The PDK used here is IHP SG13G2 with a modified .lib file: the timing, capacitance and power values were changed, while the .lef, .gds and wire RC files are unchanged. All results below are for the modified .lib, and differ from what the original PDK gives.

## src/rtl/nuc_pkg.sv

```systemverilog
// Shared nucleotide encodings, pattern geometry and scanner state type.
// Latency: n/a (types and constants only).
// Backpressure: n/a.
package nuc_pkg;

    typedef enum logic [1:0] {
        A = 2'b00,
        C = 2'b01,
        G = 2'b10,
        T = 2'b11
    } nuc_t;

    localparam int NUC_W   = 2;
    localparam int PAT_LEN = 4;
    localparam int PAT_W   = NUC_W * PAT_LEN;
    localparam int FILL_W  = $clog2(PAT_LEN + 1);

    typedef enum logic [1:0] {
        IDLE  = 2'd0,
        FETCH = 2'd1,
        DONE  = 2'd2
    } scan_state_t;

endpackage

```

## src/rtl/nuc_window.sv

```systemverilog
// Sliding nucleotide window with a saturating fill count; exposes the post-shift window.
// Latency: next_window/full_next are combinational from the current state and nuc.
// Backpressure: none; shifts whenever shift is high, clear wins over shift.
module nuc_window
    import nuc_pkg::*;
(
    input  logic             clock,
    input  logic             reset,
    input  logic             clear,
    input  logic             shift,
    input  logic [NUC_W-1:0] nuc,
    output logic [PAT_W-1:0] next_window,
    output logic             full_next
);

    logic [PAT_W-1:0]  window;
    logic [FILL_W-1:0] fill;

    assign next_window = {window[PAT_W-NUC_W-1:0], nuc};
    // The incoming nucleotide completes a full pattern once PAT_LEN-1 are already held.
    assign full_next   = (fill >= FILL_W'(PAT_LEN - 1));

    always_ff @(posedge clock) begin
        if (reset || clear) begin
            window <= '0;
            fill   <= '0;
        end else if (shift) begin
            window <= next_window;
            if (fill != FILL_W'(PAT_LEN))
                fill <= fill + 1'b1;
        end
    end

endmodule

```

## src/rtl/nuc_pattern_scanner.sv

```systemverilog
// Scans a nucleotide address range and counts 4-nucleotide pattern matches (NUC_OVERLAP_EN: count overlaps).
// Latency: start at cycle 0, one read per cycle over cycles 1..len, done pulses at cycle len+1.
// Backpressure: none; start is ignored unless IDLE, memory reads are single-cycle combinational.
module nuc_pattern_scanner
    import nuc_pkg::*;
#(
    parameter int AW = 16
) (
    input  logic             clock,
    input  logic             reset,
    input  logic             start,
    input  logic [AW-1:0]    base_addr,
    input  logic [AW:0]      len,
    input  logic [PAT_W-1:0] pattern,
    output logic [AW-1:0]    mem_addr,
    output logic             mem_re,
    input  logic [NUC_W-1:0] mem_data,
    output logic             busy,
    output logic             done,
    output logic             found,
    output logic [AW:0]      match_count,
    output logic [AW-1:0]    first_match_addr
);

    scan_state_t      state_q, state_d;
    logic             accept;
    logic             fetching;
    logic             last;
    logic             hit;
    logic             win_clear;
    logic [AW-1:0]    addr_q;
    logic [AW:0]      remain_q;
    logic [PAT_W-1:0] pat_q;
    logic [PAT_W-1:0] next_window;
    logic             full_next;

    assign fetching = (state_q == FETCH);
    assign last     = (remain_q == {{AW{1'b0}}, 1'b1});
    assign hit      = fetching && full_next && (next_window == pat_q);
    assign mem_addr = addr_q;

`ifdef NUC_OVERLAP_EN
    assign win_clear = accept;
`else
    // Restarting the fill after a hit forces the next match to begin past this one.
    assign win_clear = accept || hit;
`endif

    always_ff @(posedge clock) begin
        if (reset)
            state_q <= IDLE;
        else
            state_q <= state_d;
    end

    always_comb begin
        state_d = state_q;
        accept  = 1'b0;
        mem_re  = 1'b0;
        busy    = 1'b0;
        done    = 1'b0;
        case (state_q)
            IDLE: begin
                if (start) begin
                    accept  = 1'b1;
                    state_d = (len == '0) ? DONE : FETCH;
                end
            end
            FETCH: begin
                mem_re = 1'b1;
                busy   = 1'b1;
                if (last)
                    state_d = DONE;
            end
            DONE: begin
                done    = 1'b1;
                state_d = IDLE;
            end
            default: state_d = IDLE;
        endcase
    end

    always_ff @(posedge clock) begin
        if (reset) begin
            addr_q           <= '0;
            remain_q         <= '0;
            pat_q            <= '0;
            match_count      <= '0;
            found            <= 1'b0;
            first_match_addr <= '0;
        end else if (accept) begin
            addr_q           <= base_addr;
            remain_q         <= len;
            pat_q            <= pattern;
            match_count      <= '0;
            found            <= 1'b0;
            first_match_addr <= '0;
        end else if (fetching) begin
            addr_q   <= addr_q + 1'b1;
            remain_q <= remain_q - 1'b1;
            if (hit) begin
                match_count <= match_count + 1'b1;
                if (!found) begin
                    found            <= 1'b1;
                    first_match_addr <= addr_q - AW'(PAT_LEN - 1);
                end
            end
        end
    end

    nuc_window u_window (
        .clock       (clock),
        .reset       (reset),
        .clear       (win_clear),
        .shift       (fetching),
        .nuc         (mem_data),
        .next_window (next_window),
        .full_next   (full_next)
    );

endmodule
```

## config.mk

```make
export PLATFORM = ihp-sg13g2
export DESIGN_NAME = nuc_pattern_scanner
export DESIGN_NICKNAME = d
export VERILOG_FILES = /design/src/rtl/nuc_pkg.sv /design/src/rtl/nuc_window.sv /design/src/rtl/nuc_pattern_scanner.sv
export SDC_FILE = /design/constraint.sdc
export NUM_CORES = 1
export LEC_CHECK = 0
export BUFFER_PORTS_ARGS = -buffer_cell sg13g2_buf_2
export CORE_UTILIZATION = 51
export CTS_CLUSTER_DIAMETER = 120
export DETAILED_ROUTE_END_ITERATION = 10
export LIB_FILES = /design/modified/sg13g2_stdcell_typ_1p20V_25C.lib
export PLACE_DENSITY = 0.72
export SYNTH_ARGS = -nofsm -noshare
export SYNTH_HDL_FRONTEND = slang
export SYNTH_SLANG_ARGS = --single-unit
```

## constraint.sdc

```tcl
create_clock -name clock -period 2.65 [get_ports clock]
set_input_delay 0.53 -clock clock [delete_from_list [all_inputs] [get_ports clock]]
set_output_delay 0.53 -clock clock [all_outputs]
set_load 0.02 [all_outputs]
```

## ihp-sg13g2_excerpts/config.mk

```make
# From ihp-sg13g2/config.mk (excerpt)
# The design's config.mk overrides what is set with ?=.
export DONT_USE_CELLS += \
sg13g2_lgcp_1 \
sg13g2_sighold \
sg13g2_slgcp_1 \
sg13g2_dfrbp_2
export CORE_MARGIN ?= 17.5
export PLACE_DENSITY ?= 0.65
export MIN_ROUTING_LAYER    ?= Metal2
export MAX_ROUTING_LAYER    ?= Metal5
```

## ihp-sg13g2_excerpts/tech.lef

```lef
# From ihp-sg13g2/lef/sg13g2_tech.lef (excerpt)
LAYER Metal2
  TYPE ROUTING ;
  DIRECTION VERTICAL ;
  PITCH 0.48 ;
  WIDTH 0.20 ;
END Metal2
LAYER Metal3
  TYPE ROUTING ;
  DIRECTION HORIZONTAL ;
  PITCH 0.42 ;
  WIDTH 0.20 ;
END Metal3
LAYER Metal4
  TYPE ROUTING ;
  DIRECTION VERTICAL ;
  PITCH 0.48 ;
  WIDTH 0.20 ;
END Metal4
LAYER Metal5
  TYPE ROUTING ;
  DIRECTION HORIZONTAL ;
  PITCH 0.42 ;
  WIDTH 0.20 ;
END Metal5
# From ihp-sg13g2/lef/sg13g2_stdcell.lef (excerpt)
SITE CoreSite
  CLASS CORE ;
  SIZE 0.48 BY 3.78 ;
END CoreSite
```

## ihp-sg13g2_excerpts/setRC.tcl

```tcl
# From ihp-sg13g2/setRC.tcl (excerpt)
# kohm/um and pF/um, for estimates until the routed wires are extracted.
set_layer_rc -layer Metal2 -resistance 2.53519E-03 -capacitance 1.69121E-04
set_layer_rc -layer Metal3 -resistance 1.54329E-03 -capacitance 1.82832E-04
set_layer_rc -layer Metal4 -resistance 6.31424E-04 -capacitance 1.66454E-04
set_layer_rc -layer Metal5 -resistance 6.84051E-04 -capacitance 8.57431E-05
set_wire_rc -signal -resistance 2.07259E-03 -capacitance 1.73072E-04
set_wire_rc -clock -resistance 2.48603E-03 -capacitance 1.44812E-04
```

## ihp-sg13g2_excerpts/modified/cells.lib

```liberty
/* Modified .lib (not the original IHP SG13G2 values) */
/* An excerpt, not the whole library; the values are the modified ones that the flow read. Cells:
   for some kinds of gate, the type with the most total area after synthesis (run 1). Some cells of
   the worst setup path after synthesis (run 1) are included. Some of that path's arcs have their
   delay table, with only the index points near the path's slews and loads. Of an arc's conditions,
   only those that set its delay on the path are kept. Further tables are examples, with their first
   few index points only. Other cells, attributes and tables are omitted. */
/* /design/modified/sg13g2_stdcell_typ_1p20V_25C.lib (modified) */
library (sg13g2_stdcell_typ_1p20V_25C) {
  delay_model : table_lookup;
  capacitive_load_unit (1,pf);
  leakage_power_unit : "1pW";
  time_unit : "1ns";
  voltage_unit : "1V";
  nom_voltage : 1.2;
  power_lut_template (POWER_7x7ds1) {
    variable_1 : input_transition_time;
    variable_2 : total_output_net_capacitance;
  }
  lu_table_template (TIMING_DELAY_7x7ds1) {
    variable_1 : input_net_transition;
    variable_2 : total_output_net_capacitance;
  }
  power_lut_template (passive_POWER_7x1ds1) {
    variable_1 : input_transition_time;
  }
  cell (sg13g2_a21oi_1) {
    area : 9.072;
    cell_leakage_power : 115.622;
    pin (Y) {
      direction : "output";
      function : "!((A1*A2)+B1)";
      internal_power () {
        related_pin : "B1";
        rise_power (POWER_7x7ds1) {
          index_1 ("0.0186, 0.0966, 0.174");
          index_2 ("0.001, 0.0234");
          values ( \
            "0.0020284, 0.00243311", \
            "0.00197463, 0.00220801", \
            "0.00211392, 0.00213877" \
          );
        }
      }
    }
    pin (A1) {
      direction : "input";
      capacitance : 0.00304406;
    }
    pin (A2) {
      direction : "input";
      capacitance : 0.00307998;
    }
    pin (B1) {
      direction : "input";
      capacitance : 0.00290707;
    }
  }
  cell (sg13g2_a21oi_2) {
    area : 14.5152;
    pin (Y) {
      direction : "output";
      function : "!((A1*A2)+B1)";
      timing () {
        related_pin : "A2";
        timing_sense : negative_unate;
        timing_type : combinational;
        cell_rise (TIMING_DELAY_7x7ds1) {
          index_1 ("0.0186, 0.0966");
          index_2 ("0.001, 0.0468");
          values ( \
            "0.0683338, 0.248869", \
            "0.105255, 0.293267" \
          );
        }
      }
    }
    pin (A1) {
      direction : "input";
      capacitance : 0.00587117;
    }
    pin (A2) {
      direction : "input";
      capacitance : 0.00614108;
    }
    pin (B1) {
      direction : "input";
      capacitance : 0.00569651;
    }
  }
  cell (sg13g2_and4_1) {
    area : 14.5152;
    cell_leakage_power : 241.535;
    pin (X) {
      direction : "output";
      function : "(A*B*C*D)";
      timing () {
        related_pin : "A";
        timing_sense : positive_unate;
        timing_type : combinational;
        cell_rise (TIMING_DELAY_7x7ds1) {
          index_1 ("0.0186, 0.0966");
          index_2 ("0.001, 0.0234, 0.039");
          values ( \
            "0.0967155, 0.167152, 0.205885", \
            "0.122281, 0.193301, 0.231965" \
          );
        }
      }
    }
    pin (A) {
      direction : "input";
      capacitance : 0.0030807;
    }
    pin (B) {
      direction : "input";
      capacitance : 0.00324453;
    }
    pin (C) {
      direction : "input";
      capacitance : 0.00323855;
    }
    pin (D) {
      direction : "input";
      capacitance : 0.00324889;
    }
  }
  cell (sg13g2_buf_1) {
    area : 7.2576;
    cell_leakage_power : 104.801;
    pin (X) {
      direction : "output";
      function : "A";
    }
    pin (A) {
      direction : "input";
      capacitance : 0.0026708;
    }
  }
  cell (sg13g2_buf_8) {
    area : 23.5872;
    pin (X) {
      direction : "output";
      function : "A";
      timing () {
        related_pin : "A";
        timing_sense : positive_unate;
        timing_type : combinational;
        cell_fall (TIMING_DELAY_7x7ds1) {
          index_1 ("0.0186, 0.0966");
          index_2 ("0.001, 0.1872, 0.312");
          values ( \
            "0.0561063, 0.11444, 0.146229", \
            "0.0891762, 0.148586, 0.180429" \
          );
        }
      }
    }
    pin (A) {
      direction : "input";
      capacitance : 0.0101076;
    }
  }
  cell (sg13g2_dfrbpq_1) {
    area : 48.9888;
    cell_leakage_power : 398.202;
    pin (Q) {
      direction : "output";
      function : "IQ";
      timing () {
        related_pin : "CLK";
        timing_sense : non_unate;
        timing_type : rising_edge;
        cell_rise (TIMING_DELAY_7x7ds1) {
          index_1 ("0.0186, 0.0966, 0.174");
          index_2 ("0.001, 0.0234, 0.039");
          values ( \
            "0.196953, 0.279161, 0.333739", \
            "0.244293, 0.327225, 0.381949", \
            "0.276636, 0.359415, 0.414125" \
          );
        }
      }
    }
    pin (CLK) {
      direction : "input";
      capacitance : 0.00376676;
      internal_power () {
        rise_power (passive_POWER_7x1ds1) {
          index_1 ("0.0186, 0.0966");
          values ( \
            "0.00983165, 0.00948784" \
          );
        }
      }
    }
    pin (D) {
      direction : "input";
      capacitance : 0.00193068;
    }
    pin (RESET_B) {
      direction : "input";
      capacitance : 0.00691786;
    }
    ff (IQ,IQN) {
      clear : "RESET_B'";
      clocked_on : "CLK";
      next_state : "D";
    }
  }
  cell (sg13g2_inv_1) {
    area : 5.4432;
    cell_leakage_power : 80.6441;
    pin (Y) {
      direction : "output";
      function : "!(A)";
      timing () {
        related_pin : "A";
        timing_sense : negative_unate;
        timing_type : combinational;
        cell_rise (TIMING_DELAY_7x7ds1) {
          index_1 ("0.0186, 0.0966, 0.174");
          index_2 ("0.001, 0.0234");
          values ( \
            "0.0143953, 0.0594278", \
            "0.0278834, 0.0891653", \
            "0.0346215, 0.112721" \
          );
        }
      }
    }
    pin (A) {
      direction : "input";
      capacitance : 0.00358431;
    }
  }
  cell (sg13g2_mux2_1) {
    area : 18.144;
    cell_leakage_power : 241.412;
    pin (X) {
      direction : "output";
      function : "(!S*A0)+(S*A1)";
      timing () {
        related_pin : "A0";
        timing_sense : positive_unate;
        timing_type : combinational;
        cell_rise (TIMING_DELAY_7x7ds1) {
          index_1 ("0.0186, 0.0966, 0.174");
          index_2 ("0.001, 0.0234");
          values ( \
            "0.0832059, 0.157582", \
            "0.120608, 0.195335", \
            "0.14606, 0.221728" \
          );
        }
      }
    }
    pin (A0) {
      direction : "input";
      capacitance : 0.00367033;
    }
    pin (A1) {
      direction : "input";
      capacitance : 0.00380769;
    }
    pin (S) {
      direction : "input";
      capacitance : 0.00666641;
    }
  }
  cell (sg13g2_nand2_1) {
    area : 7.2576;
    cell_leakage_power : 115.369;
    pin (Y) {
      direction : "output";
      function : "!(A*B)";
    }
    pin (A) {
      direction : "input";
      capacitance : 0.0031168;
    }
    pin (B) {
      direction : "input";
      capacitance : 0.00321637;
    }
  }
  cell (sg13g2_nand4_1) {
    area : 10.8864;
    pin (Y) {
      direction : "output";
      function : "!(A*B*C*D)";
      timing () {
        related_pin : "C";
        timing_sense : negative_unate;
        timing_type : combinational;
        cell_fall (TIMING_DELAY_7x7ds1) {
          index_1 ("0.0966, 0.174, 0.3294");
          index_2 ("0.001, 0.0234, 0.039");
          values ( \
            "0.0912108, 0.249779, 0.356723", \
            "0.106804, 0.272458, 0.380006", \
            "0.129836, 0.313192, 0.424174" \
          );
        }
      }
    }
    pin (A) {
      direction : "input";
      capacitance : 0.00310071;
    }
    pin (B) {
      direction : "input";
      capacitance : 0.00325117;
    }
    pin (C) {
      direction : "input";
      capacitance : 0.0032714;
    }
    pin (D) {
      direction : "input";
      capacitance : 0.00323929;
    }
  }
  cell (sg13g2_nor2_1) {
    area : 7.2576;
    cell_leakage_power : 126.044;
    pin (Y) {
      direction : "output";
      function : "!(A+B)";
    }
    pin (A) {
      direction : "input";
      capacitance : 0.00316231;
    }
    pin (B) {
      direction : "input";
      capacitance : 0.00303582;
    }
  }
  cell (sg13g2_nor4_2) {
    area : 21.7728;
    pin (Y) {
      direction : "output";
      function : "!(A+B+C+D)";
      timing () {
        related_pin : "B";
        timing_sense : negative_unate;
        timing_type : combinational;
        cell_rise (TIMING_DELAY_7x7ds1) {
          index_1 ("0.0186, 0.0966");
          index_2 ("0.001, 0.0468");
          values ( \
            "0.140451, 0.503196", \
            "0.173939, 0.538439" \
          );
        }
      }
    }
    pin (A) {
      direction : "input";
      capacitance : 0.00598924;
    }
    pin (B) {
      direction : "input";
      capacitance : 0.00594585;
    }
    pin (C) {
      direction : "input";
      capacitance : 0.00589894;
    }
    pin (D) {
      direction : "input";
      capacitance : 0.00575533;
    }
  }
  cell (sg13g2_o21ai_1) {
    area : 9.072;
    cell_leakage_power : 131.706;
    pin (Y) {
      direction : "output";
      function : "!((A1+A2)*B1)";
      timing () {
        related_pin : "A1";
        timing_sense : negative_unate;
        timing_type : combinational;
        cell_rise (TIMING_DELAY_7x7ds1) {
          index_1 ("0.0186, 0.0966, 0.174");
          index_2 ("0.001, 0.0234");
          values ( \
            "0.0668415, 0.223627", \
            "0.0953483, 0.256032", \
            "0.113884, 0.283765" \
          );
        }
      }
      internal_power () {
        related_pin : "B1";
        rise_power (POWER_7x7ds1) {
          index_1 ("0.0186, 0.0966");
          index_2 ("0.001, 0.0234, 0.039");
          values ( \
            "0.00115651, 0.00150723, 0.00150202", \
            "0.00105178, 0.00134604, 0.00137266" \
          );
        }
      }
    }
    pin (A1) {
      direction : "input";
      capacitance : 0.00458531;
    }
    pin (A2) {
      direction : "input";
      capacitance : 0.00454322;
    }
    pin (B1) {
      direction : "input";
      capacitance : 0.0043651;
    }
  }
  cell (sg13g2_or3_1) {
    area : 12.7008;
    cell_leakage_power : 109.731;
    pin (X) {
      direction : "output";
      function : "(A+B+C)";
      timing () {
        related_pin : "B";
        timing_sense : positive_unate;
        timing_type : combinational;
        cell_fall (TIMING_DELAY_7x7ds1) {
          index_1 ("0.0186, 0.0966");
          index_2 ("0.001, 0.0234");
          values ( \
            "0.146042, 0.231527", \
            "0.17815, 0.263941" \
          );
        }
      }
    }
    pin (A) {
      direction : "input";
      capacitance : 0.0033725;
    }
    pin (B) {
      direction : "input";
      capacitance : 0.00328592;
    }
    pin (C) {
      direction : "input";
      capacitance : 0.003124;
    }
  }
  cell (sg13g2_tiehi) {
    area : 7.2576;
    cell_leakage_power : 44.7109;
    pin (L_HI) {
      direction : "output";
      function : "1";
    }
  }
  cell (sg13g2_xor2_1) {
    area : 14.5152;
    cell_leakage_power : 197.754;
    pin (X) {
      direction : "output";
      function : "(A^B)";
      timing () {
        related_pin : "A";
        timing_sense : positive_unate;
        timing_type : combinational;
        when : "!B";
        cell_fall (TIMING_DELAY_7x7ds1) {
          index_1 ("0.0186, 0.0966, 0.174");
          index_2 ("0.001, 0.0234");
          values ( \
            "0.0762615, 0.129795", \
            "0.101426, 0.155842", \
            "0.11834, 0.174264" \
          );
        }
      }
    }
    pin (A) {
      direction : "input";
      capacitance : 0.00626234;
    }
    pin (B) {
      direction : "input";
      capacitance : 0.00559781;
    }
  }
}
```

Results with the modified .lib:
* Yosys cells after proc, flatten, opt, wreduce, memory -nomap -nowiden
Index checks and enable logic that the tools add are counted.
Word-level totals: memories 0, memory bits (read-only) 0, logic and storage cells 47, input port bits 46, output and inout bits 53, register bits after elaboration 86, latch bits 0, bits in writable memories 0
Operators by class: magnitude comparators 1, muxes and demuxes 12, equal/unequal tests 7, reduce and logical (&&, ||, !) cells 12, add/sub/neg operators 5, shift-type cells 0, bitwise operators 1, $mul 0, div/mod/pow operators 0
Operator list (number):
- $mux 17 | 2
- $mux 16 | 2
- $add 17x1->17 const B | 1
- $eq 17x1->1 const B | 1
- $logic_not 17->1 | 1
- $sub 17x1->17 const B | 1
- $add 16x1->16 const B | 1
- $sub 16x2->16 const B | 1
- $eq 8x8->1 | 1
- $mux 2 | 3
- $reduce_and 2->1 | 3
- $mux 1 | 4
- $pmux 2 s2 | 1
- $add 3x1->3 const B | 1
- $ge 3x2->1 const B | 1
- $ne 3x3->1 const B | 1
- $reduce_and 3->1 | 1
- $eq 2x1->1 const B | 1
- $eq 2x2->1 const B | 1
- $logic_and 1x1->1 | 2
- $logic_not 2->1 | 1
- $logic_or 1x1->1 | 2
- $ne 2x1->1 const B | 1
- $ne 2x2->1 const B | 1
- 3 further kinds | 3

* Longest topological paths before layout
Gate-level depths: netlist (run 1).
word-level depth 5, gate-level depth with buffers 9, gate-level depth less buffers 6

* Hierarchy
Synthesis (run 1) repeated with hierarchy kept, for this count alone.
Unflattened totals: cells, all modules 626, area, all modules 9338.4 sq um
Modules (own cells, without submodules):
- nuc_pattern_scanner | area each 8527.4 sq um, cells an instance 582, instances 1, sequential area each 3772.1 sq um
- nuc_window | area each 811.0 sq um, cells an instance 44, instances 1, sequential area each 440.9 sq um

* Worst setup path before layout (run 1)
Ideal clock, no wire load.
kind input-to-reg, start point input port mem_data[1], end point register match_count[8], path buffers 2, setup slack 0.963 ns, arrival time 1.523 ns, stages on the path 7, required time 2.486 ns, library setup time 0.164 ns, path through xor2_1 -> nor4_2 -> nand4_1 -> buf_4 -> buf_8 -> or3_1 -> a21oi_2
On the way: cells in the longest elaborated chain, start to end 3
Ends and longest elaborated chain:
- from (decl) | RTL line nuc_pattern_scanner.sv:17 | input logic [NUC_W-1:0] mem_data,
- $eq 8x8->1 | RTL line nuc_pattern_scanner.sv:39 | assign hit = fetching && full_next && (next_window == pat_q);
- $logic_and 1x1->1 | RTL line nuc_pattern_scanner.sv:39
- $reduce_and 2->1 (no source line)
- to (signal assigned) | RTL line nuc_pattern_scanner.sv:102 | match_count <= match_count + 1'b1;
- to (decl) | RTL line nuc_pattern_scanner.sv:21 | output logic [AW:0] match_count,
No other way between the ends. A chain may end at the register's enable or synchronous reset.

* Final worst setup path (run 1)
start point register u_window.fill[1], end point register first_match_addr[2]
On the way: cells in the longest elaborated chain, start to end 4
Ends and longest elaborated chain:
- from (decl) | RTL line nuc_window.sv:17 | logic [FILL_W-1:0] fill;
- from (signal assigned) | RTL line nuc_window.sv:30 | fill <= fill + 1'b1;
- $ge 3x2->1 | RTL line nuc_window.sv:21 | assign full_next = (fill >= FILL_W'(PAT_LEN - 1));
- $logic_and 1x1->1 (2 in series) | RTL line nuc_pattern_scanner.sv:39
- $reduce_and 3->1 (no source line)
- to (signal assigned) | RTL line nuc_pattern_scanner.sv:105 | first_match_addr <= addr_q - AW'(PAT_LEN - 1);
- to (decl) | RTL line nuc_pattern_scanner.sv:22 | output logic [AW-1:0] first_match_addr
No other way between the ends.

* The excerpt's cells in the synthesized netlist (run 1)
Instances and area:
- dfrbpq_1 | number 86, area of all instances 4213.0 sq um
- a21oi_1 | number 76, area of all instances 689.5 sq um
- o21ai_1 | number 76, area of all instances 689.5 sq um
- nand2_1 | number 47, area of all instances 341.1 sq um
- buf_1 | number 37, area of all instances 268.5 sq um
- nor2_1 | number 37, area of all instances 268.5 sq um
- xor2_1 | number 16, area of all instances 232.2 sq um
- or3_1 | number 16, area of all instances 203.2 sq um
- inv_1 | number 32, area of all instances 174.2 sq um
- nand4_1 | number 15, area of all instances 163.3 sq um
- nor4_2 | number 5, area of all instances 108.9 sq um
- and4_1 | number 6, area of all instances 87.1 sq um
- a21oi_2 | number 3, area of all instances 43.5 sq um
- mux2_1 | number 2, area of all instances 36.3 sq um
- buf_8 | number 1, area of all instances 23.6 sq um
- tiehi | number 1, area of all instances 7.3 sq um
- types not in the excerpt (19) | number 172, area of all instances 1857.2 sq um
- all cells | number 628, area of all instances 9406.9 sq um

* Worst setup path after synthesis (run 1), arc by arc
Ideal clock, no wire load.
Start of the path: kind input-to-reg, input arrival 0.5300 ns
Arc by arc:
- xor2_1 | timing arc A->X, transitions fall->fall, input slew 0.0000 ns, fanout 2, output load 0.0088 pF, arc delay 0.0889 ns, arrival at the output 0.6189 ns
- nor4_2 | timing arc B->Y, transitions fall->rise, input slew 0.0666 ns, fanout 6, output load 0.0202 pF, arc delay 0.3139 ns, arrival at the output 0.9328 ns
- nand4_1 | timing arc C->Y, transitions rise->fall, input slew 0.3042 ns, fanout 1, output load 0.0042 pF, arc delay 0.1518 ns, arrival at the output 1.0845 ns
- buf_4 | timing arc A->X, transitions fall->fall, input slew 0.1030 ns, fanout 6, output load 0.0261 pF, arc delay 0.1065 ns, arrival at the output 1.1910 ns
- buf_8 | timing arc A->X, transitions fall->fall, input slew 0.0331 ns, fanout 10, output load 0.0432 pF, arc delay 0.0755 ns, arrival at the output 1.2665 ns
- or3_1 | timing arc B->X, transitions fall->fall, input slew 0.0285 ns, fanout 1, output load 0.0060 pF, arc delay 0.1694 ns, arrival at the output 1.4359 ns
- a21oi_2 | timing arc A2->Y, transitions fall->rise, input slew 0.0504 ns, fanout 1, output load 0.0019 pF, arc delay 0.0871 ns, arrival at the output 1.5230 ns
At the end point: arrival time 1.5230 ns, required time 2.4855 ns, setup slack 0.9625 ns

Results with the modified .lib:
==> results of run 1 <==
==> metal layers <==
layer	wire length (um)	vias to the layer above	global-route usage, %
Metal1	-	2610	-
Metal4	857	2	0.0156
Metal5	4	-	0
Metal3	8710	168	14.5
Metal2	11100	2249	25.5
==> cell type report <==
type / instances / area, um^2
tie cells: 86 / 624
multi-input cells: 456 / 4560
clock inverters: 10 / 54.4
repair buffers: 151 / 1280
flip-flops and latches: 86 / 4210
inverters: 32 / 174
clock buffers: 17 / 392
fillers: 990 / 6620
==> logic make-up after synthesis <==
family	count (synthesis)	synth area share, %
xor+xnor	25	3.86
compound gates	186	19.0
simple gates	243	25.2
buf+inv	85	6.69
mux	2	0.386
flops	86	44.8
other cells	1	0.0772
==> synthesized netlist by cell type (12+ instances only) <==
library cell / n / area share [%]
buf_1: 37 / 2.9
dfrbpq_1: 86 / 45
o21ai_1: 76 / 7.3
xor2_1: 16 / 2.5
inv_1: 32 / 1.9
nor4_1: 12 / 1.4
nand3_1: 32 / 3.1
nor3_1: 17 / 1.6
nand2_1: 47 / 3.6
nor2_1: 37 / 2.9
nand4_1: 15 / 1.7
a22oi_1: 19 / 2.2
a21oi_1: 76 / 7.3
or3_1: 16 / 2.2
==> tightest hold or removal path, delay by kind of cell (launching register included) <==
kind | cells | cell delay, ps
AND/OR/NAND/NOR | 1 | 40
flip-flops | 1 | 220
AO/OA/AOI/OAI | 1 | 40
==> registers in the layout, summed over array words and instances, names as in the netlist <==
name              cells
found                 1
state_q               2
first_match_addr     16
remain_q             17
u_window.fill         3
mem_addr             16
match_count          17
u_window.window       6
pat_q                 8
==> power breakdown <==
group          total [W]  switching, W  internal [W]
sequential       0.00169     0.0000562       0.00163
clock           0.000682      0.000420      0.000262
combinational   0.000395      0.000289      0.000106
==> per-stage QoR <==
step	setup WS, ps	power [W]	cells	utilization [%]	instance area, um^2
after global placement	670	0.00208	811	60.6	10800
final	811	0.00277	838	63.0	11300
after floorplan	963	0.00197	713	-	10000
after global routing	542	0.00290	838	63.0	11300
after CTS	782	0.00278	838	63.0	11300
after detailed placement	626	0.00209	811	60.6	10800
==> final timing paths <==
check | start | endpoint | slack (ps) | depth (start not counted)
max | u_window.fill[1] | first_match_addr[2] | 810 | 6
min | first_match_addr[8] | first_match_addr[8] | 350 | 2
max reg2reg | u_window.fill[1] | first_match_addr[2] | 810 | 6
min reg2reg | first_match_addr[8] | first_match_addr[8] | 350 | 2
==> impl_metrics.yaml, run 1 <==
synth:
  syn_inst: 628
  synth_seq_area_share_pct: 44.8
  ys_types: 35
  syn_area_per_cell_um2: 15.0
  synth.cell_area_mm2: 0.00941
  ys_seq_elements: 86
  ys.flop_type: "dfrbpq_1"
  ys.warnings.count: 1
layout:
  nNetsFinal: 876
  final_common_cell: "buf_2"
  final_cell_mix: "buf_2, dfrbpq_1, tiehi, o21ai_1, a21oi_1"
  antenna_cells: 0
  drive_gt1_share_pct: 16.2
  syn_to_final_growth_pct: 20.0
route:
  antenna_left: 0
  first_iter_violations: 263
  drt-pass1-iter-count: 4
  drt_wl_total_mm: 20.6
  vias: 5029
  vias_per_cell: 6.00
  drc_errors: 0
  post_drt_wl_per_cell_um: 24.6
clock_network:
  holdBufCountCts: 0
  postCtsSetupBuffers: 0
  clk_pin_slew_ps: 30
  htreeDepth: 4
  cts_tree: "done"
  insertion_delay_ps: 320
  numClockSinks: 86
  cts-resized-gates: 0
  cts_root_buf: "buf_4"
  clk_path_buf_depth: 2
  cts_buffers: 17
power:
  cellLeakagePower_nw: 382
  vdd_drop_max_v: 0.00438
  p_per_area_mw_per_mm2: 245
sta:
  rsz0062_at_grt: "no"
  setup_tns_ps: 0
  slew_viol_final: 0
  hold_ws_ps: 347
  slew-limit-headroom_pct: 84.1
  hold_viol_final: 0
  drv_fanout: 1
  fmax_mhz: 544
  period_needed_ps: 1840
  fin_skew_ps: 9.80
  finalSetupViolCount: 0
  tightestPinTransition_ps: 398
  min_period_over_period_pct: 69.4
global_route:
  grt_overflow: 0
  grt_pass1_wl_mm: 33.0
  antenna_found_initial: 0
  grt_pass1_vias: 5046
  grtUsageTotal_pct: 9.72
  grt_max_degree: 17
floorplan:
  taps: 0
  fp.dieArea_mm2: 0.0292
  initial_utilization_pct: 52.5
  fp.dieH_um: 171
  rows: 35
  fp.coreArea_mm2: 0.0179
  ios: 99
  fp.dieW_um: 171
critical_path:
  worst_path_dominant_cell_family: "simple AND/OR/NAND/NOR gates"
  cpPeakStageDelay_ps: 410
  crit_chain: "a21oi_2, nor4_2, nand4_1, buf_2, a21o_1, a21oi_1"
  critPathSlowestCell: "nor4_2"
  crit_required_ps: 2800
  worst-path-max-fanout: 8
  path_buf_inv: 1
  worst-endpoint-arrival_ps: 1990
  endpoint_kind: "register"
  path_class: "register to register"
  cp-start-kind: "register"
placed_design:
  gp_congestion: 0.531
  dp_hpwl_mm: 16.3
  port_buffers: 98
worst_hold_path:
  hold_class: "register to register"
status:
  status: "finished, violations left"
  violations: "max-fanout violations"
job:
  cap_violations: 0
No activity file was read; power rests on OpenSTA's default activity.
==> run 2: changes to the inputs <==
clock period = 1.7 ns   (was 2.65 ns; I/O delays follow)
Results with the modified .lib:
==> run 2 against run 1 <==
  * The run still ends with max-fanout violations unresolved
  * First-iteration DRC count is 16% higher
  * Critical path depth down 1
  * Flip-flop and latch count unchanged
  * Critical path type is now register to output port
  * Largest power group unchanged
  * Highest routed layer unchanged
==> impl_metrics.yaml, run 2 (synthesis gave the netlist of run 1 again) <==
critical_path:
  reg2reg_slack_ps: 180
  cp.depth: 5
  cp-start-kind: "register"
  path_buf_inv: 4
  endpoint_kind: "output port"
  worst_path_dominant_cell_family: "buffers and inverters"
  worst-endpoint-arrival_ps: 1240
  cpMostUsedCell: "buf_2"
  path_class: "register to output port"
  worst-path-max-fanout: 8
  crit_required_ps: 1360
  cpPeakStageDelay_ps: 300
  critPathSlowestCell: "dfrbpq_2"
  crit_chain: "nand2b_1, buf_2, inv_2, buf_1, buf_2"
  reg2regPathDepth: 9
layout:
  fillers: 1009
  instances_no_fill: 859
  final_common_cell: "buf_2"
  nNetsFinal: 897
  syn_to_final_growth_pct: 21.8
  drive_gt1_share_pct: 16.6
  antenna_cells: 0
  final_cell_mix: "buf_2, tiehi, dfrbpq_1, o21ai_1, a21oi_1"
  reg_top3: "match_count (17), remain_q (17)"
floorplan:
  fp.coreArea_mm2: 0.0179
  ios: 99
  fp.dieArea_mm2: 0.0292
  taps: 0
  rows: 35
  fp.dieH_um: 171
  initial_utilization_pct: 52.5
  fp.dieW_um: 171
placed_design:
  dp_hpwl_mm: 16.2
  place_ws_ps: 35.1
  port_buffers: 98
  gp_congestion: 0.532
  placedCellCount: 830
clock_network:
  clk_path_buf_depth: 2
  cts_tree: "done"
  clk_pin_slew_ps: 30
  cts_buffers: 17
  cts_root_buf: "buf_4"
  htreeDepth: 4
  numClockSinks: 86
  insertion_delay_ps: 310
route:
  first_iter_violations: 305
  vias: 4978
  post_drt_wl_per_cell_um: 23.6
  drt_wl_total_mm: 20.3
  drc_errors: 0
  vias_per_cell: 5.80
  antenna_left: 0
  drt-pass1-iter-count: 5
sta:
  finalSetupViolCount: 0
  min_period_over_period_pct: 92.9
  tightestPinTransition_ps: 375
  fmax_mhz: 633
  rsz0062_at_grt: "no"
  slew_viol_final: 0
  period_needed_ps: 1580
  setup_tns_ps: 0
  slew-limit-headroom_pct: 85.0
  hold_ws_ps: 225
  fin_skew_ps: 5.74
  timing.final.ws_setup_ps: 120
  hold_viol_final: 0
  drv_fanout: 1
status:
  violations: "max-fanout violations"
  status: "finished, violations left"
global_route:
  antenna_found_initial: 0
  grt_pass1_vias: 4992
  grt_pass1_wl_mm: 32.1
  grtUsageTotal_pct: 9.49
  grt_max_degree: 17
  grt_overflow: 0
power:
  p_per_area_mw_per_mm2: 376
  cellLeakagePower_nw: 371
  vdd_drop_max_v: 0.00272
worst_hold_path:
  whs_path_depth: 3
  hold_class: "input port to register"
job:
  cap_violations: 0
==> run 2: repair_timing <==
item,in CTS,in global routing
gates resized for setup,2,1
setup endpoints to repair,2,14
endpoints found under the hold margin,0,0
setup buffers,0,2
hold buffers,0,0
pin swaps,0,1
==> run 2: per-stage QoR <==
stage	util [%]	instance area, um^2	power (W)
floorplan	-	10000	0.00307
global placement	61.4	11000	0.00325
detailed placement	61.4	11000	0.00326
CTS	63.9	11400	0.00434
global route	64.0	11500	0.00452
finish	64.0	11500	0.00431
==> run 2: routing by layer <==
layer	wire [um]	global-route usage, %
Metal2	10900	24.9
Metal3	8770	14.3
Metal4	559	0
Metal5	19	0
==> run 2: power breakdown <==
group | internal (W) | switching (W)
Sequential | 0.00255 | 0.0000825
Combinational | 0.000170 | 0.000449
Clock | 0.000408 | 0.000652
==> run 2: final timing paths <==
| kind | to | from |
|---|---|---|
| setup / recovery | mem_re | state_q[0] |
| hold / removal | pat_q[4] | pattern[4] |
| setup reg to reg | first_match_addr[3] | u_window.window[3] |
| hold reg to reg | first_match_addr[15] | first_match_addr[15] |
==> run 2: tightest hold or removal path, cell delays in order <==
cell,delay [ps]
buf_2,50
nand2_1,30
a21oi_1,60
==> run 2: final cells by class <==
cell class	count	area (um^2)	area share, %
Multi-Input combinational cell	456	4560	39.8
Timing Repair Buffer	172	1440	12.6
Clock inverter	10	54.4	0.475
Sequential cell	86	4210	36.8
Clock buffer	17	392	3.42
Inverter	32	176	1.54
Tie cell	86	624	5.45
==> run 3: changes to the inputs <==
RECOVER_POWER = 50   (was default)
Results with the modified .lib:
==> run 3 against run 2 <==
  * Count of clock-buffer cells in the layout did not move
  * Highest routed layer is now Metal4
  * Non-clock buffer count unchanged
  * Setup slack better by 5.6 ps
  * Power shrank 0.10%
  * The run still ends with max-fanout violations unresolved
  * Flip-flop and latch count unchanged
  * Routed wire length shrank 0.49%
  * Cell count unchanged
==> impl_metrics.yaml, run 3 (synthesis gave the netlist of run 1 again) <==
status:
  status: "finished, violations left"
  violations: "max-fanout violations"
critical_path:
  cpPeakStageDelay_ps: 300
  path_class: "register to output port"
  cp-start-kind: "register"
  crit_chain: "nand2b_1, buf_2, inv_2, buf_1, buf_2"
  endpoint_kind: "output port"
  crit_required_ps: 1360
  critPathSlowestCell: "dfrbpq_2"
  worst-path-max-fanout: 8
  cpMostUsedCell: "buf_2"
  worst-endpoint-arrival_ps: 1230
clock_network:
  clk_path_buf_depth: 2
  clk_pin_slew_ps: 30
  insertion_delay_ps: 310
  cts_tree: "done"
  cts_buffers: 17
  htreeDepth: 4
  cts_root_buf: "buf_4"
  numClockSinks: 86
floorplan:
  rows: 35
  fp.dieArea_mm2: 0.0292
  fp.dieW_um: 171
  taps: 0
  initial_utilization_pct: 52.5
  fp.coreArea_mm2: 0.0179
  fp.dieH_um: 171
  ios: 99
sta:
  hold_ws_ps: 224
  period_needed_ps: 1570
  hold_viol_final: 0
  slew_viol_final: 0
  finalSetupViolCount: 0
  fin_skew_ps: 5.96
  rsz0062_at_grt: "no"
  min_period_over_period_pct: 92.6
  slew-limit-headroom_pct: 85.0
  fmax_mhz: 635
  timing.final.ws_setup_ps: 126
  setup_tns_ps: 0
  drv_fanout: 1
  tightestPinTransition_ps: 376
layout:
  instances_no_fill: 859
  nNetsFinal: 897
  drive_gt1_share_pct: 10.6
  final_common_cell: "buf_1"
  reg_top3: "match_count (17), remain_q (17)"
  final_cell_mix: "buf_1, tiehi, dfrbpq_1, o21ai_1, a21oi_1"
  syn_to_final_growth_pct: 20.7
  stdcell_area_mm2: 0.0114
  antenna_cells: 0
route:
  vias_per_cell: 5.81
  drt_wl_total_mm: 20.2
  vias: 4988
  post_drt_wl_per_cell_um: 23.5
  drt-pass1-iter-count: 4
  antenna_left: 0
  first_iter_violations: 291
  drc_errors: 0
global_route:
  grt_overflow: 0
  grt_pass1_wl_mm: 32.1
  grt_use_metal3_pct: 14.3
  grt_max_degree: 17
  grtUsagemetal2_pct: 24.9
  grtUsageTotal_pct: 9.49
  busiest_layer: "Metal2"
  use_metal4_pct: 0
  grt_pass1_vias: 4992
  antenna_found_initial: 0
job:
  cap_violations: 0
power:
  cellLeakagePower_nw: 371
  p_per_area_mw_per_mm2: 379
  vdd_drop_max_v: 0.00257
placed_design:
  placedCellCount: 830
  gp_congestion: 0.532
  place_area_mm2: 0.0110
  dp_hpwl_mm: 16.2
  place_ws_ps: 35.1
  port_buffers: 98
worst_hold_path:
  hold_class: "input port to register"
run 3: changes by cell type in the layout (fill, tap and decap cells not counted):
cell / before / now
buf_1: 68 / 119
nor4_1: 12 / 13
nor4_2: 5 / 4
buf_2: 103 / 52
run 3: power breakdown:
part           internal (W)  switching, W  total, W
combinational      0.000166      0.000447  0.000614
sequential          0.00255     0.0000818   0.00263
clock              0.000409      0.000654   0.00106
run 3: final cells by class:
class	count	area [um^2]
multi-input combinational	456	4550
timing repair buffer	172	1350
tie	86	624
clock inverter	10	54.4
fill	1024	6550
inverter	32	176
sequential	86	4210
clock buffer	17	392
run 3: what timing repair did:
action,CTS,global route
hold buffers,0,0
pin swaps,0,1
endpoints found under the hold margin,0,0
cloned,0,0
setup buffers,0,2
setup endpoints to repair,2,14
gates resized for setup,2,1
run 3: critical path: cells and delay by family (launching register included):
kind | cells | cell delay [ps]
buffers and inverters | 4 | 470
flip-flops | 1 | 300
AND/OR/NAND/NOR | 1 | 150
run 3: final timing paths:
check	startpoint	to	slack, ps	cells after the start
worst min-delay path	pattern[4]	pat_q[4]	220	3
worst max register to register	u_window.window[3]	first_match_addr[5]	140	9
worst min register to register	first_match_addr[15]	first_match_addr[15]	350	2
worst max-delay path	state_q[0]	mem_re	130	5
run 3: metrics by stage:
step	utilization (%)	power [W]
final	63.4	0.00431
after global routing	63.4	0.00451
after CTS	63.9	0.00434
after detailed placement	61.4	0.00326
after global placement	61.4	0.00325
after floorplan	-	0.00307
run 3: routing by layer:
metal   share of wire (%)  routed length, um
Metal2                 54              10900
Metal3                 43               8730
Metal4                2.8                574
Metal5                  0                  0
